### src/rtl/binreg_file_if.sv
// binreg_file_if: write, dual-read and clear-control bundle for binreg_file.
interface binreg_file_if #(parameter int DW = 1, parameter int AW = 7);
    logic          wen;
    logic [AW-1:0] waddr;
    logic [DW-1:0] wdata;
    logic [DW-1:0] wmask;
    logic          ren_a;
    logic          ren_b;
    logic [AW-1:0] raddr_a;
    logic [AW-1:0] raddr_b;
    logic [DW-1:0] rdata_a;
    logic [DW-1:0] rdata_b;
    logic          rvalid_a;
    logic          rvalid_b;
    logic          clr_req;
    logic          clr_busy;
    logic          clr_done;
    logic          oob_err;
    modport master (
        output wen, waddr, wdata, wmask, ren_a, ren_b, raddr_a, raddr_b, clr_req,
        input  rdata_a, rdata_b, rvalid_a, rvalid_b, clr_busy, clr_done, oob_err
    );
    modport slave (
        input  wen, waddr, wdata, wmask, ren_a, ren_b, raddr_a, raddr_b, clr_req,
        output rdata_a, rdata_b, rvalid_a, rvalid_b, clr_busy, clr_done, oob_err
    );
endinterface

### src/rtl/binreg_file.sv
// binreg_file: masked dual-read-port register file with background clear sequencer.
// Define RDW_BYPASS_EN to forward same-cycle write data to a same-address read.
module binreg_file #(
    parameter int DW    = 1,
    parameter int DEPTH = 84,
    parameter int AW    = 7
) (
    input logic         clk,
    input logic         rst,
    binreg_file_if.slave bus
);
    localparam logic [AW-1:0] LAST = AW'(DEPTH - 1);
    typedef enum logic {IDLE, CLEAR} state_t;
    state_t        state, state_nx;
    logic [AW-1:0] cnt, cnt_nx;
    logic [DW-1:0] mem [DEPTH];
    logic [DW-1:0] wcur, wnew, rd_a, rd_b;
    logic          busy, we, oob_w, oob_a, oob_b;
    assign busy         = state == CLEAR;
    assign bus.clr_busy = busy;
    assign oob_w        = bus.waddr > LAST;
    assign oob_a        = bus.raddr_a > LAST;
    assign oob_b        = bus.raddr_b > LAST;
    assign we           = bus.wen && !oob_w && !busy;
    always_comb begin
        state_nx = busy ? (cnt == LAST ? IDLE : CLEAR) : (bus.clr_req ? CLEAR : IDLE);
        cnt_nx   = (busy && cnt != LAST) ? cnt + AW'(1) : '0;
        wcur     = oob_w ? '0 : mem[bus.waddr];
        wnew     = (wcur & ~bus.wmask) | (bus.wdata & bus.wmask);
`ifdef RDW_BYPASS_EN
        rd_a     = (we && bus.waddr == bus.raddr_a) ? wnew : oob_a ? '0 : mem[bus.raddr_a];
        rd_b     = (we && bus.waddr == bus.raddr_b) ? wnew : oob_b ? '0 : mem[bus.raddr_b];
`else
        rd_a     = oob_a ? '0 : mem[bus.raddr_a];
        rd_b     = oob_b ? '0 : mem[bus.raddr_b];
`endif
    end
    always_ff @(posedge clk) begin
        if (!rst) begin
            state <= IDLE;
            cnt   <= '0;
        end else begin
            state <= state_nx;
            cnt   <= cnt_nx;
        end
    end
    // Writes are locked out while clearing, so the two mem updates never collide.
    always_ff @(posedge clk) begin
        if (!rst) begin
            for (int i = 0; i < DEPTH; i++) mem[i] <= '0;
            bus.rdata_a  <= '0;
            bus.rdata_b  <= '0;
            bus.rvalid_a <= 1'b0;
            bus.rvalid_b <= 1'b0;
            bus.clr_done <= 1'b0;
            bus.oob_err  <= 1'b0;
        end else begin
            if (we) mem[bus.waddr] <= wnew;
            if (busy) mem[cnt] <= '0;
            if (bus.ren_a) bus.rdata_a <= rd_a;
            if (bus.ren_b) bus.rdata_b <= rd_b;
            bus.rvalid_a <= bus.ren_a;
            bus.rvalid_b <= bus.ren_b;
            bus.clr_done <= busy && cnt == LAST;
            bus.oob_err  <= (bus.wen && oob_w) || (bus.ren_a && oob_a) || (bus.ren_b && oob_b);
        end
    end
endmodule

### src/flat_wrapper.sv
// flat-port wrapper written by rule: the top's interface ports become plain ports
module binreg_file_flat 
#(
    parameter int DW    = 1,
    parameter int DEPTH = 84,
    parameter int AW    = 7
)
  (clk, rst, bus_wen, bus_waddr, bus_wdata, bus_wmask, bus_ren_a, bus_ren_b, bus_raddr_a, bus_raddr_b, bus_clr_req, bus_rdata_a, bus_rdata_b, bus_rvalid_a, bus_rvalid_b, bus_clr_busy, bus_clr_done, bus_oob_err);
  binreg_file_if #(.DW(DW), .AW(AW)) bus_i ();
  input logic clk;
  input logic rst;
  input wire logic [$bits(bus_i.wen)-1:0] bus_wen;
  input wire logic [$bits(bus_i.waddr)-1:0] bus_waddr;
  input wire logic [$bits(bus_i.wdata)-1:0] bus_wdata;
  input wire logic [$bits(bus_i.wmask)-1:0] bus_wmask;
  input wire logic [$bits(bus_i.ren_a)-1:0] bus_ren_a;
  input wire logic [$bits(bus_i.ren_b)-1:0] bus_ren_b;
  input wire logic [$bits(bus_i.raddr_a)-1:0] bus_raddr_a;
  input wire logic [$bits(bus_i.raddr_b)-1:0] bus_raddr_b;
  input wire logic [$bits(bus_i.clr_req)-1:0] bus_clr_req;
  output wire logic [$bits(bus_i.rdata_a)-1:0] bus_rdata_a;
  output wire logic [$bits(bus_i.rdata_b)-1:0] bus_rdata_b;
  output wire logic [$bits(bus_i.rvalid_a)-1:0] bus_rvalid_a;
  output wire logic [$bits(bus_i.rvalid_b)-1:0] bus_rvalid_b;
  output wire logic [$bits(bus_i.clr_busy)-1:0] bus_clr_busy;
  output wire logic [$bits(bus_i.clr_done)-1:0] bus_clr_done;
  output wire logic [$bits(bus_i.oob_err)-1:0] bus_oob_err;
  assign bus_i.wen = bus_wen;
  assign bus_i.waddr = bus_waddr;
  assign bus_i.wdata = bus_wdata;
  assign bus_i.wmask = bus_wmask;
  assign bus_i.ren_a = bus_ren_a;
  assign bus_i.ren_b = bus_ren_b;
  assign bus_i.raddr_a = bus_raddr_a;
  assign bus_i.raddr_b = bus_raddr_b;
  assign bus_i.clr_req = bus_clr_req;
  assign bus_rdata_a = bus_i.rdata_a;
  assign bus_rdata_b = bus_i.rdata_b;
  assign bus_rvalid_a = bus_i.rvalid_a;
  assign bus_rvalid_b = bus_i.rvalid_b;
  assign bus_clr_busy = bus_i.clr_busy;
  assign bus_clr_done = bus_i.clr_done;
  assign bus_oob_err = bus_i.oob_err;
  binreg_file #(.DW(DW), .DEPTH(DEPTH), .AW(AW)) u_core (.clk(clk), .rst(rst), .bus(bus_i));
endmodule
### config.mk
export PLATFORM = ihp-sg13g2
export DESIGN_NAME = binreg_file_flat
export DESIGN_NICKNAME = d
export VERILOG_FILES = /design/src/rtl/binreg_file_if.sv /design/src/rtl/binreg_file.sv /design/src/flat_wrapper.sv
export SDC_FILE = /design/constraint.sdc
export NUM_CORES = 1
export LEC_CHECK = 0
export BUFFER_PORTS_ARGS = -buffer_cell sg13g2_buf_2
export CORE_ASPECT_RATIO = 1.5
export CORE_MARGIN = 35
export CORE_UTILIZATION = 55
export CTS_CLUSTER_DIAMETER = 100
export DETAILED_ROUTE_END_ITERATION = 16
export PLACE_DENSITY = 0.77
export SLEW_MARGIN = 20
export SYNTH_ARGS = -nofsm -noshare
export SYNTH_HDL_FRONTEND = slang
export SYNTH_SLANG_ARGS = --single-unit
### constraint.sdc
create_clock -name clk -period 1.7 [get_ports clk]
set_input_delay 0.34 -clock clk [delete_from_list [all_inputs] [get_ports clk]]
set_output_delay 0.34 -clock clk [all_outputs]
set_load 0.01 [all_outputs]
Word level (Yosys, flattened, before mapping)
Memories as Yosys holds them, arrays and structs flattened.
Cells that the tools add are included.
- magnitude comparators: 3
- reduce and logical (&&, ||, !) cells: 14
- add/sub/neg operators: 1
- equal/unequal tests: 2
- mux-type cells: 19
- bitwise logic cells: 4
- operators with widths (kind ; number):
    7-bit greater-than comparator, second input constant ; 3
    1-bit 2-to-1 mux ; 17
    7-bit 2-to-1 mux ; 2
    7-bit by 1-bit adder with 7-bit output, second input constant ; 1
    7-bit == test, second input constant ; 1
    1-bit logical AND ; 7
    7-bit inequality test, second input constant ; 1
    1-bit AND ; 2
    1-bit zero test ; 2
    1-bit logical OR ; 2
    2-bit AND reduction ; 1
    1-bit OR reduction ; 2
    1-bit inverter ; 1
    1-bit OR ; 1
- input bits: 29
- RAM bits: 84
- output and inout port bits: 7
- register bits: 14
- memories: 1
- word-level logic and storage cells: 52
- memories (name ; words ; bits a word ; read ports ; clocked after Yosys merged registers in ; wr ports ; line ; RTL):
    u_core.mem ; 84 ; 1 ; 3 ; 0 ; 84 ; binreg_file.sv:16 ; logic [DW-1:0] mem [DEPTH];

Longest topological paths before layout
Gate-level depths: netlist of the first run.
- word-level depth: 10
- gate-level depth with buffers: 12

Worst setup path after synthesis of the first run
Ideal clock, no wire load.
- path type: in2reg
- from: input bus_waddr[1]
- to: memory u_core.mem[63]
- slack: 0.200 ns
- data arrival time: 1.374 ns
- setup time: 0.126 ns
- stages: 10
- data required time: 1.574 ns
- cell sequence: buf_8 -> buf_8 -> mux2_1 -> mux4_1 -> a22oi_1 -> nand3_1 -> a21oi_2 -> buf_8 -> buf_8 -> a22oi_1
- RTL lines (what ; line ; RTL):
    from (decl) ; flat_wrapper.sv:13 ; input wire logic [$bits(bus_i.waddr)-1:0] bus_waddr;
    to (decl) ; binreg_file.sv:16 ;

==> metrics.md, run 1 <==
| Metric | Value |
|---|---|
| H-tree Lvls | 4 |
| Ports | 36 |
| Max Root-Sink Buffers | 2 |
| Metal3 Wirelength | 16900 µm |
| WHS Endpoint | u_core.bus.rvalid_a |
| Core Footprint | 27400 µm² |
| Max-Cap Viols | 0 |
| Outcome | finished with violations |
| Vias | 8983 |
| Tot Pwr | about 6.1 mW |
| Syn Inst Count | a little over 1000 |
| Crit share post-route | a little over nine tenths |
| Multi-input gate area | between 9000 and 10000 µm² |
| Share of cells above drive strength 1 | around 13% |
| # diodes | 0 |
| Tap Cells | 0 |
| DRT Wirelength | 41500 µm |
| Cell Area, Synth | 15500 µm² |
| Most frequent cells in the layout | o21ai_1 (103), buf_1 (98), dfrbpq_1 (98), tiehi (98) |
| R2r worst-path depth | 8 |
| Area delta synth->final | 15.5% |
| CTS tree | built |
| Layout Nets | between 1000 and 1500 |
| Iter 0 DRT Violations | 800 |
| CP startpoint kind | input pin |
| Total clock sinks | between 90 and 100 |
| Ys flop type | dfrbpq_1 |
| Slew Viols, Final | 0 |
| GP Congestion | about 0.54 |
| Final core occ | 65.5% |
| Setup violators final | 0 |
| Hold Fails Final Rpt | 0 |
| Remaining global-route overflow | 0 |
| RSZ-0062 raised after global routing | false |
| Pins over their fanout limit | 1 |
| Critical Path Fanout Max | 8 |
| Starting Density | about 57% |
| Number of synthesis warnings | 1 |
| Hold path depth | 2 |
| Critical R2R Launch | u_core.bus.clr_busy |
| LEAKAGE | 694 nW |
| Final setup skew | a little over 0.009 ns |
| HPWL after DPL | around 32000 µm |
| Cell variety after synth | 33 |
| WS Path Type | in -> reg |
| Pin count of the biggest net entering global routing | 17 |
| Critical Path AT | between 1.5 and 2 ns |
| Worst-Skew Late Latency | 0.30 ns |
| Hold Crit Start | bus_ren_a |
| Vias in the first global route | 8400 |
| Die height | about 280 µm |
| CTS Root Buffer Type | buf_8 |
| WP data required | approximately 1.9 ns |
| Failing checks | max-fanout violations |
| Die area | between 50000 and 60000 µm² |
| Post-route minimum period | between 1.5 and 2 ns |
| Reg clk slew, reported paths | about 0.030 ns |
| # DRC | 0 |
| Port Buffers | 35 |
| Initial antenna violation count | 0 |
| DR vias/cell | about 7.3 |
| Wire length on Metal2 | 19400 µm |
| Maximum VDD drop | ~13000 µV |
| Die width | a little over 200 µm |
| First-pass GRT wire length | 61900 µm |
| Flop and latch count out of synthesis | a little under 100 |
| Reg-to-reg endpoint | u_core.mem[19] |
| Row cnt | 53 |
| FMAX | roughly 600 MHz |
| Routed wl Metal4 | ~5000 µm |
| Hold WC Path Type | in -> reg |
| Reg area | just under 5000 µm² |
| Slack of the worst reg-to-reg path | roughly 0.10 ns |
| Fill count | approximately 1400 |
| DRT antenna net count | 0 |
| Drt pass-1 iters | 4 |
| CTS Hold Buffers Added | 0 |
| Slew at the pin with the worst max-slew slack | between 0.3 and 0.4 ns |
| Crit end category | register |
| Slew headroom | between 80 and 90% |
| Most common cell after layout, fill and taps aside | o21ai_1 |
| Syn Area/Cell | roughly 15 µm² |
| PwrDens | 340 nW/µm² |
| Routed length per instance | around 34 µm |
| Seq/Total Area, Yosys | 30.9% |
| Global-route usage over all layers | 9.54% |
| Total CTS buffers | 17 |
## worst max-delay path: stages
cell	delay [ns]
buf_2	0.09
buf_8	0.10
buf_8	0.08
mux4_1	0.20
mux2_1	0.09
nand2b_1	0.06
a221oi_1	0.19
buf_4	0.19
buf_8	0.09
buf_1	0.15
nor3_1	0.09
a22oi_1	0.09
## layout make-up
type | count | area share, %
Clock buffer | 17 | 4.17
Clock inverter | 14 | 0.424
Inverter | 12 | 0.364
Multi-Input combinational cell | 760 | 50.7
Sequential cell | 98 | 26.7
Tie cell | 98 | 3.96
Timing Repair Buffer | 227 | 13.7
## flip-flops by register name (all words and copies together), names as in the netlist
signal / flops
u_core.bus.rvalid_a: 1
u_core.bus.rdata_a: 1
u_core.bus.oob_err: 1
u_core.cnt: 7
u_core.bus.rdata_b: 1
u_core.bus.rvalid_b: 1
u_core.bus.clr_done: 1
u_core.mem: 84
u_core.bus.clr_busy: 1
## report_power, final
group	internal, mW	switching, mW	total, mW
clock network	1.43	0.777	2.21
registers	3.14	0.00976	3.15
logic	0.344	0.394	0.738
## worst max-delay path by stage
| stage | start | end | slack (ns) | depth (start not counted) |
|---|---|---|---|---|
| 6_report | bus_waddr[2] | u_core.mem[52] | 0.08 | 12 |
| 5_1_grt | u_core.bus.clr_busy | u_core.mem[35] | 0.007 | 8 |
| 4_1_cts | bus_waddr[2] | u_core.mem[50] | 0.03 | 12 |
| 3_5_place_dp | bus_waddr[1] | u_core.mem[50] | -0.28 | 13 |
| 3_3_place_gp | bus_waddr[2] | u_core.mem[24] | -0.14 | 11 |
| 2_1_floorplan | bus_waddr[1] | u_core.mem[63] | 0.20 | 10 |
## synthesized netlist by cell type, types with 22 or more instances
| master | n | share of area (%) |
|---|---|---|
| buf_1 | 47 | 2.2 |
| nand3_1 | 93 | 5.4 |
| mux2_1 | 50 | 5.8 |
| nor2_1 | 28 | 1.3 |
| o21ai_1 | 103 | 6.0 |
| buf_2 | 45 | 2.6 |
| dfrbpq_1 | 98 | 31 |
| and2_1 | 96 | 5.6 |
| mux4_1 | 52 | 13 |
| nor3_1 | 96 | 5.6 |
| buf_8 | 22 | 3.3 |
| nand2_1 | 35 | 1.6 |
| a22oi_1 | 89 | 6.2 |
| nand2b_1 | 28 | 1.6 |
## cell families after synthesis
logic type / after synthesis / synth area share [%]
simple gates: 431 / 25.1
compound gates: 221 / 14.3
buf+inv: 147 / 10.5
mux: 102 / 18.6
flops: 98 / 30.9
xor+xnor: 6 / 0.560
other cells: 1 / 0.0467
## metal layers
layer | vias to the layer above | track usage, % | part of all wire (%)
Metal2 | 4222 | 24.1 | 47
Metal4 | 16 | 1.49 | 12
Metal5 | - | 0 | 0.15
Metal1 | 4149 | - | -
Metal3 | 596 | 13.7 | 41
## metrics by stage
stage | cells | hold WS [ns] | setup WS, ns | setup TNS [ns] | cell area (µm²)
floorplan | 1103 | 0.299 | 0.200 | 0 | 16200
global placement | 1193 | 0.286 | -0.140 | -8.94 | 17100
detailed placement | 1194 | 0.286 | -0.278 | -10.33 | 17100
CTS | 1225 | 0.198 | 0.0335 | 0 | 17900
global route | 1226 | 0.189 | 0.00705 | 0 | 18000
finish | 1226 | 0.218 | 0.0829 | 0 | 18000
## timing repair
item,4_1_cts,5_1_grt
endpoints found under the hold margin,0,0
gates resized for setup,0,1
endpoints found under the setup margin,0,8
setup buffers,0,1
(Power assumes the default switching activity.)
==> run 2, diff against run 1 <==
Settings changed: BUFFER_PORTS_ARGS -buffer_cell sg13g2_buf_2 to not set, CORE_UTILIZATION 55 to 54, DONT_BUFFER_PORTS set to 1, PLACE_DENSITY 0.77 to 0.75.
==> metrics.md, run 2 (synthesis results as in run 1) <==
| Metric | Value |
|---|---|
| Fill count | 1492 |
| Crit share post-route | ~94% |
| Slew Viols, Final | 0 |
| Vias | 8406 |
| Outcome | finished with violations |
| CP startpoint kind | register |
| Top flop regs | u_core.mem (84), u_core.cnt (7) |
| PwrDens | 353 nW/µm² |
| Failing checks | max-fanout violations |
| Total clock sinks | slightly below 100 |
| Slew at the pin with the worst max-slew slack | 0.308 ns |
| Wire length on Metal2 | roughly 19000 µm |
| Reg clk slew, reported paths | about 0.03 ns |
| Vias in the first global route | 7572 |
| Die area | approximately 58000 µm² |
| Layout Nets | approximately 1100 |
| Starting Density | 55.1% |
| Routed length per instance | between 30 and 40 µm |
| Row cnt | 54 |
| Critical Path AT | around 1.8 ns |
| Hold WC Path Type | in -> reg |
| Drt pass-1 iters | 5 |
| Initial antenna violation count | 0 |
| Port Buffers | 0 |
| DR vias/cell | about 7.6 |
| Most common cell after layout, fill and taps aside | o21ai_1 |
| Setup violators final | 0 |
| Biggest register | u_core.mem |
| Post-cts repair resize count | 0 |
| Metal3 Wirelength | 15700 µm |
| HPWL after DPL | 28800 µm |
| Area delta synth->final | 6.33% |
| Pin count of the biggest net entering global routing | 97 |
| Max-Cap Viols | 0 |
| Dpl ws | -0.103 ns |
| Die width | 209 µm |
| Hold Fails Final Rpt | 0 |
| Post-CTS Setup Bufs | 0 |
| Worst-Skew Late Latency | 0.30 ns |
| Die height | between 200 and 300 µm |
| Hold Slack | approximately 0.14 ns |
| Max Root-Sink Buffers | 2 |
| DRT antenna net count | 0 |
| CTS Root Buffer Type | buf_8 |
| Tap Cells | 0 |
| First-pass GRT wire length | ~58000 µm |
| LEAKAGE | about 800 nW |
| Global-route usage over all layers | 8.86% |
| Final setup skew | 0.00744 ns |
| Iter 0 DRT Violations | ~790 |
| GP Congestion | around 0.57 |
| Post-route minimum period | around 1.6 ns |
| PnR worst setup slack | between 0.1 and 0.15 ns |
| RSZ-0062 raised after global routing | false |
| # diodes | 0 |
| Critical Path Fanout Max | 8 |
| Remaining global-route overflow | 0 |
| Total CTS buffers | 17 |
| # DRC | 0 |
| Routed wl Metal4 | approximately 4500 µm |
| Final core occ | about three fifths |
| Ports | 36 |
| H-tree Lvls | 4 |
| CTS tree | built |
| Most frequent cells in the layout | o21ai_1 (103), dfrbpq_1 (98), tiehi (98) |
| Largest register FFs | between 80 and 90 |
| Slew headroom | between 80% and 90% |
| Share of cells above drive strength 1 | 6.12% |
| Core Footprint | 28200 µm² |
| Pins over their fanout limit | 1 |
| DRT Wirelength | 39100 µm |
| WS Path Type | reg -> reg |
| CTS Hold Buffers Added | 0 |
| FMAX | around 630 MHz |
| Maximum VDD drop | 6780 µV |
| WP data required | approximately 1.9 ns |
| DR top layer | Metal5 |
| Crit end category | register |
run 2: changes by cell type in the layout (fill, tap and decap cells not counted), sizes merged:
cell  before  now
buf      244  130
run 2: final cells by class:
class / instances / area [µm²] / share of cell area, %
Inverter: 12 / 65.3 / 0.395
Multi-Input combinational cell: 760 / 9100 / 55.1
Clock buffer: 17 / 749 / 4.53
Clock inverter: 14 / 76.2 / 0.461
Sequential cell: 98 / 4800 / 29.0
Timing Repair Buffer: 113 / 1030 / 6.20
Tie cell: 98 / 711 / 4.30
run 2: layer usage:
metal | track usage (%) | vias to the layer above
Metal1 | - | 3902
Metal4 | 0.765 | 19
Metal3 | 12.4 | 576
Metal2 | 23.3 | 3909
Metal5 | 0.0795 | -
run 2: through the flow:
stage	total power, mW	instance area, µm²	std cells	setup TNS [ns]
3_3_place_gp	3.66	15700	1081	-7.67
6_report	5.83	16500	1112	0
2_1_floorplan	3.69	16200	1103	0
5_1_grt	5.98	16500	1112	0
3_5_place_dp	3.66	15700	1081	-3.03
4_1_cts	5.85	16500	1112	0
run 2: power by group:
part / switching [mW] / internal (mW)
combinational: 0.242 / 0.251
sequential: 0.0131 / 3.14
clock: 0.753 / 1.43
run 2: worst max-delay path: stages, from the launching register on:
cell and delay [ns]:
dfrbpq_1 0.21, mux4_1 0.21, mux2_1 0.13, a22oi_1 0.13, nand3_1 0.17, a21oi_2 0.17, buf_4 0.17, buf_1 0.18
a22oi_1 0.09
run 2: path summary, 6_finish.rpt:
check                                        start                  end  slack (ns)  cells past startpoint
worst max-delay path                u_core.mem[47]       u_core.mem[79]        0.10                      8
worst min-delay path                     bus_ren_a  u_core.bus.rvalid_a        0.14                      1
worst max register to register      u_core.mem[47]       u_core.mem[79]        0.10                      8
worst min register to register  u_core.bus.rdata_a   u_core.bus.rdata_a        0.35                      2
==> run 3, diff against run 2 <==
Settings changed: ABC_AREA set to 1.
==> metrics.md, run 3 <==
| Metric | Value |
|---|---|
| Row cnt | 51 |
| CP top delay family | simple AND/OR/NAND/NOR gates |
| Crit end category | register |
| Remaining global-route overflow | 0 |
| Cell variety after synth | 27 |
| DRT antenna net count | 0 |
| DRT Wirelength | about 35000 µm |
| Tap Cells | 0 |
| Vias | between 8000 and 9000 |
| Most frequent cells in the layout | nand2_1 (208), nand3_1 (176), a21oi_1 (109) |
| Hold Fails Final Rpt | 0 |
| Max Root-Sink Buffers | 2 |
| WS Path Type | reg -> reg |
| CTS tree | built |
| CP startpoint kind | register |
| Tot Pwr | ~5.9 mW |
| Hold WC Path Type | in -> reg |
| Syn Area/Cell | 12.4 µm² |
| Setup violators final | 0 |
| Ports | 36 |
| Slew headroom | between 80% and 90% |
| Global-route usage over all layers | under 10% |
| H-tree Lvls | 4 |
| Layout Nets | around 1300 |
| Syn Inst Count | around 1200 |
| Setup TNS | 0 ns |
| Dpl ws | -0.0593 ns |
| Pin count of the biggest net entering global routing | 92 |
| Maximum VDD drop | roughly 19000 µV |
| Fill count | about 1500 |
| Routed wl Metal4 | 3480 µm |
| WP data required | 1.87 ns |
| Flop and latch count out of synthesis | 98 |
| Wire length on Metal2 | approximately 17000 µm |
| Initial antenna violation count | 0 |
| Critical path buffer and inverter count | 2 |
| DR vias/cell | about 6.4 |
| Ys flop type | dfrbpq_1 |
| Synth top cells by count | nand2_1 (208), nand3_1 (176), a21oi_1 (109) |
| Hold Slack | roughly 0.12 ns |
| Outcome | finished with violations |
| Area share of the largest cell type after synthesis | 33.6% |
| Most common cell after layout, fill and taps aside | nand2_1 |
| Iter 0 DRT Violations | 704 |
| HPWL after DPL | between 20000 and 30000 µm |
| Post-CTS Setup Bufs | 0 |
| Total CTS buffers | 17 |
| Largest register FFs | 84 |
| Starting Density | between 50% and 60% |
| LEAKAGE | about 670 nW |
| Final setup skew | slightly above 0.004 ns |
| Top cells by area, synth | dfrbpq_1 (34%), nand3_1 (11%), nand2_1 (11%) |
| Failing checks | max-fanout violations |
| Number of synthesis warnings | 1 |
| Critical Path AT | about 1.7 ns |
| Die height | between 200 and 300 µm |
| Reg clk slew, reported paths | approximately 0.03 ns |
| Max stage delay on crit path | around 0.25 ns |
| Top flop regs | u_core.mem (84), u_core.cnt (7) |
| Total clock sinks | 98 |
| RSZ-0062 raised after global routing | false |
| Synth area leader | dfrbpq_1 |
| Pins over their fanout limit | 1 |
| Die area | 54600 µm² |
| Slowest cell on crit path | o21ai_1 |
| PnR worst setup slack | 0.128 ns |
| Routed length per instance | 27.4 µm |
| CP Cell Sequence | nand2_2 -> buf_4 -> o21ai_1 -> nand4_1 -> buf_2 -> nor2_2 -> nand3_1 -> nand2_1 |
| # DRC | 0 |
| Max-Cap Viols | 0 |
| Area delta synth->final | 9.82% |
| Critical Path Fanout Max | 7 |
| CTS Root Buffer Type | buf_8 |
| PwrDens | 379 nW/µm² |
| Share of cells above drive strength 1 | between 10% and 20% |
| GP Congestion | about 0.5 |
| FMAX | between 600 and 700 MHz |
| Core Footprint | roughly 26000 µm² |
| Biggest register | u_core.mem |
| Reg area | around 4800 µm² |
| Seq/Total Area, Yosys | roughly a third |
| Post-route minimum period | 1.57 ns |
| Vias in the first global route | ~7600 |
| Worst-Skew Late Latency | 0.30 ns |
| First-pass GRT wire length | 53400 µm |
| Die width | 203 µm |
| Multi-input gate area | between 7000 and 8000 µm² |
| Cell Area, Synth | 14300 µm² |
| Metal3 Wirelength | 14200 µm |
| Most frequent cell after synthesis | nand2_1 |
| Slew Viols, Final | 0 |
| Drt pass-1 iters | 4 |
| Slew at the pin with the worst max-slew slack | about 0.29 ns |
| Port Buffers | 0 |
| # diodes | 0 |
| Crit share post-route | approximately 92% |
| CTS Hold Buffers Added | 0 |
## run 3: layer usage
metal / up-vias / global-route usage (%) / share of wire (%)
Metal1: 4058 / - / -
Metal2: 3649 / 21.6 / 49
Metal3: 451 / 12.2 / 41
Metal4: 2 / 0.832 / 9.9
Metal5: - / 0 / 0.023
## run 3: final timing paths
check / startpoint / to / slack [ns] / cells after the start
min reg2reg: u_core.mem[53] / u_core.mem[53] / 0.30 / 2
max reg2reg: u_core.bus.clr_busy / u_core.mem[61] / 0.13 / 8
min: bus_ren_b / u_core.bus.rvalid_b / 0.12 / 2
max: u_core.bus.clr_busy / u_core.mem[61] / 0.13 / 8
## run 3: timing repair
item,in CTS,in global routing
endpoints found under the setup margin,0,3
gates resized for setup,0,1
endpoints found under the hold margin,0,0
## run 3: where the power goes
| part | internal [mW] | switching, mW |
|---|---|---|
| combinational | 0.197 | 0.382 |
| sequential | 3.14 | 0.0139 |
| clock | 1.43 | 0.772 |
| total | 4.78 | 1.17 |
## run 3: through the flow
| step | util (%) | instance area, µm² | cells |
|---|---|---|---|
| after floorplan | - | 15000 | 1248 |
| after global placement | 58.2 | 14900 | 1249 |
| after detailed placement | 58.2 | 14900 | 1249 |
| after CTS | 61.5 | 15700 | 1280 |
| after global routing | 61.5 | 15700 | 1280 |
| final | 61.5 | 15700 | 1280 |
## run 3: cells by family (layout without fill, tap and decap cells)
kind of cell | after synthesis | after routing | synth area share, %
flip-flops | 98 | 98 | 33.6
buffers and inverters | 186 | 218 | 11.5
other | 1 | 98 | 0.0508
AO/OA/AOI/OAI | 217 | 217 | 13.8
AND/OR/NAND/NOR | 649 | 649 | 41.0
## run 3: final cells by class
cell class,instances,share of cell area [%]
timing repair buffer,88,6.03
clock inverter,14,0.485
multi-input combinational,866,49.9
tie,98,4.53
inverter,99,3.65
clock buffer,17,4.77
sequential,98,30.6
## run 3: worst register-to-register path: stages, from the launching register on
cell,delay [ns]
dfrbpq_1,0.24
nand2_2,0.13
buf_4,0.12
o21ai_1,0.25
nand4_1,0.22
buf_2,0.22
nor2_2,0.09
nand3_1,0.12
nand2_1,0.07
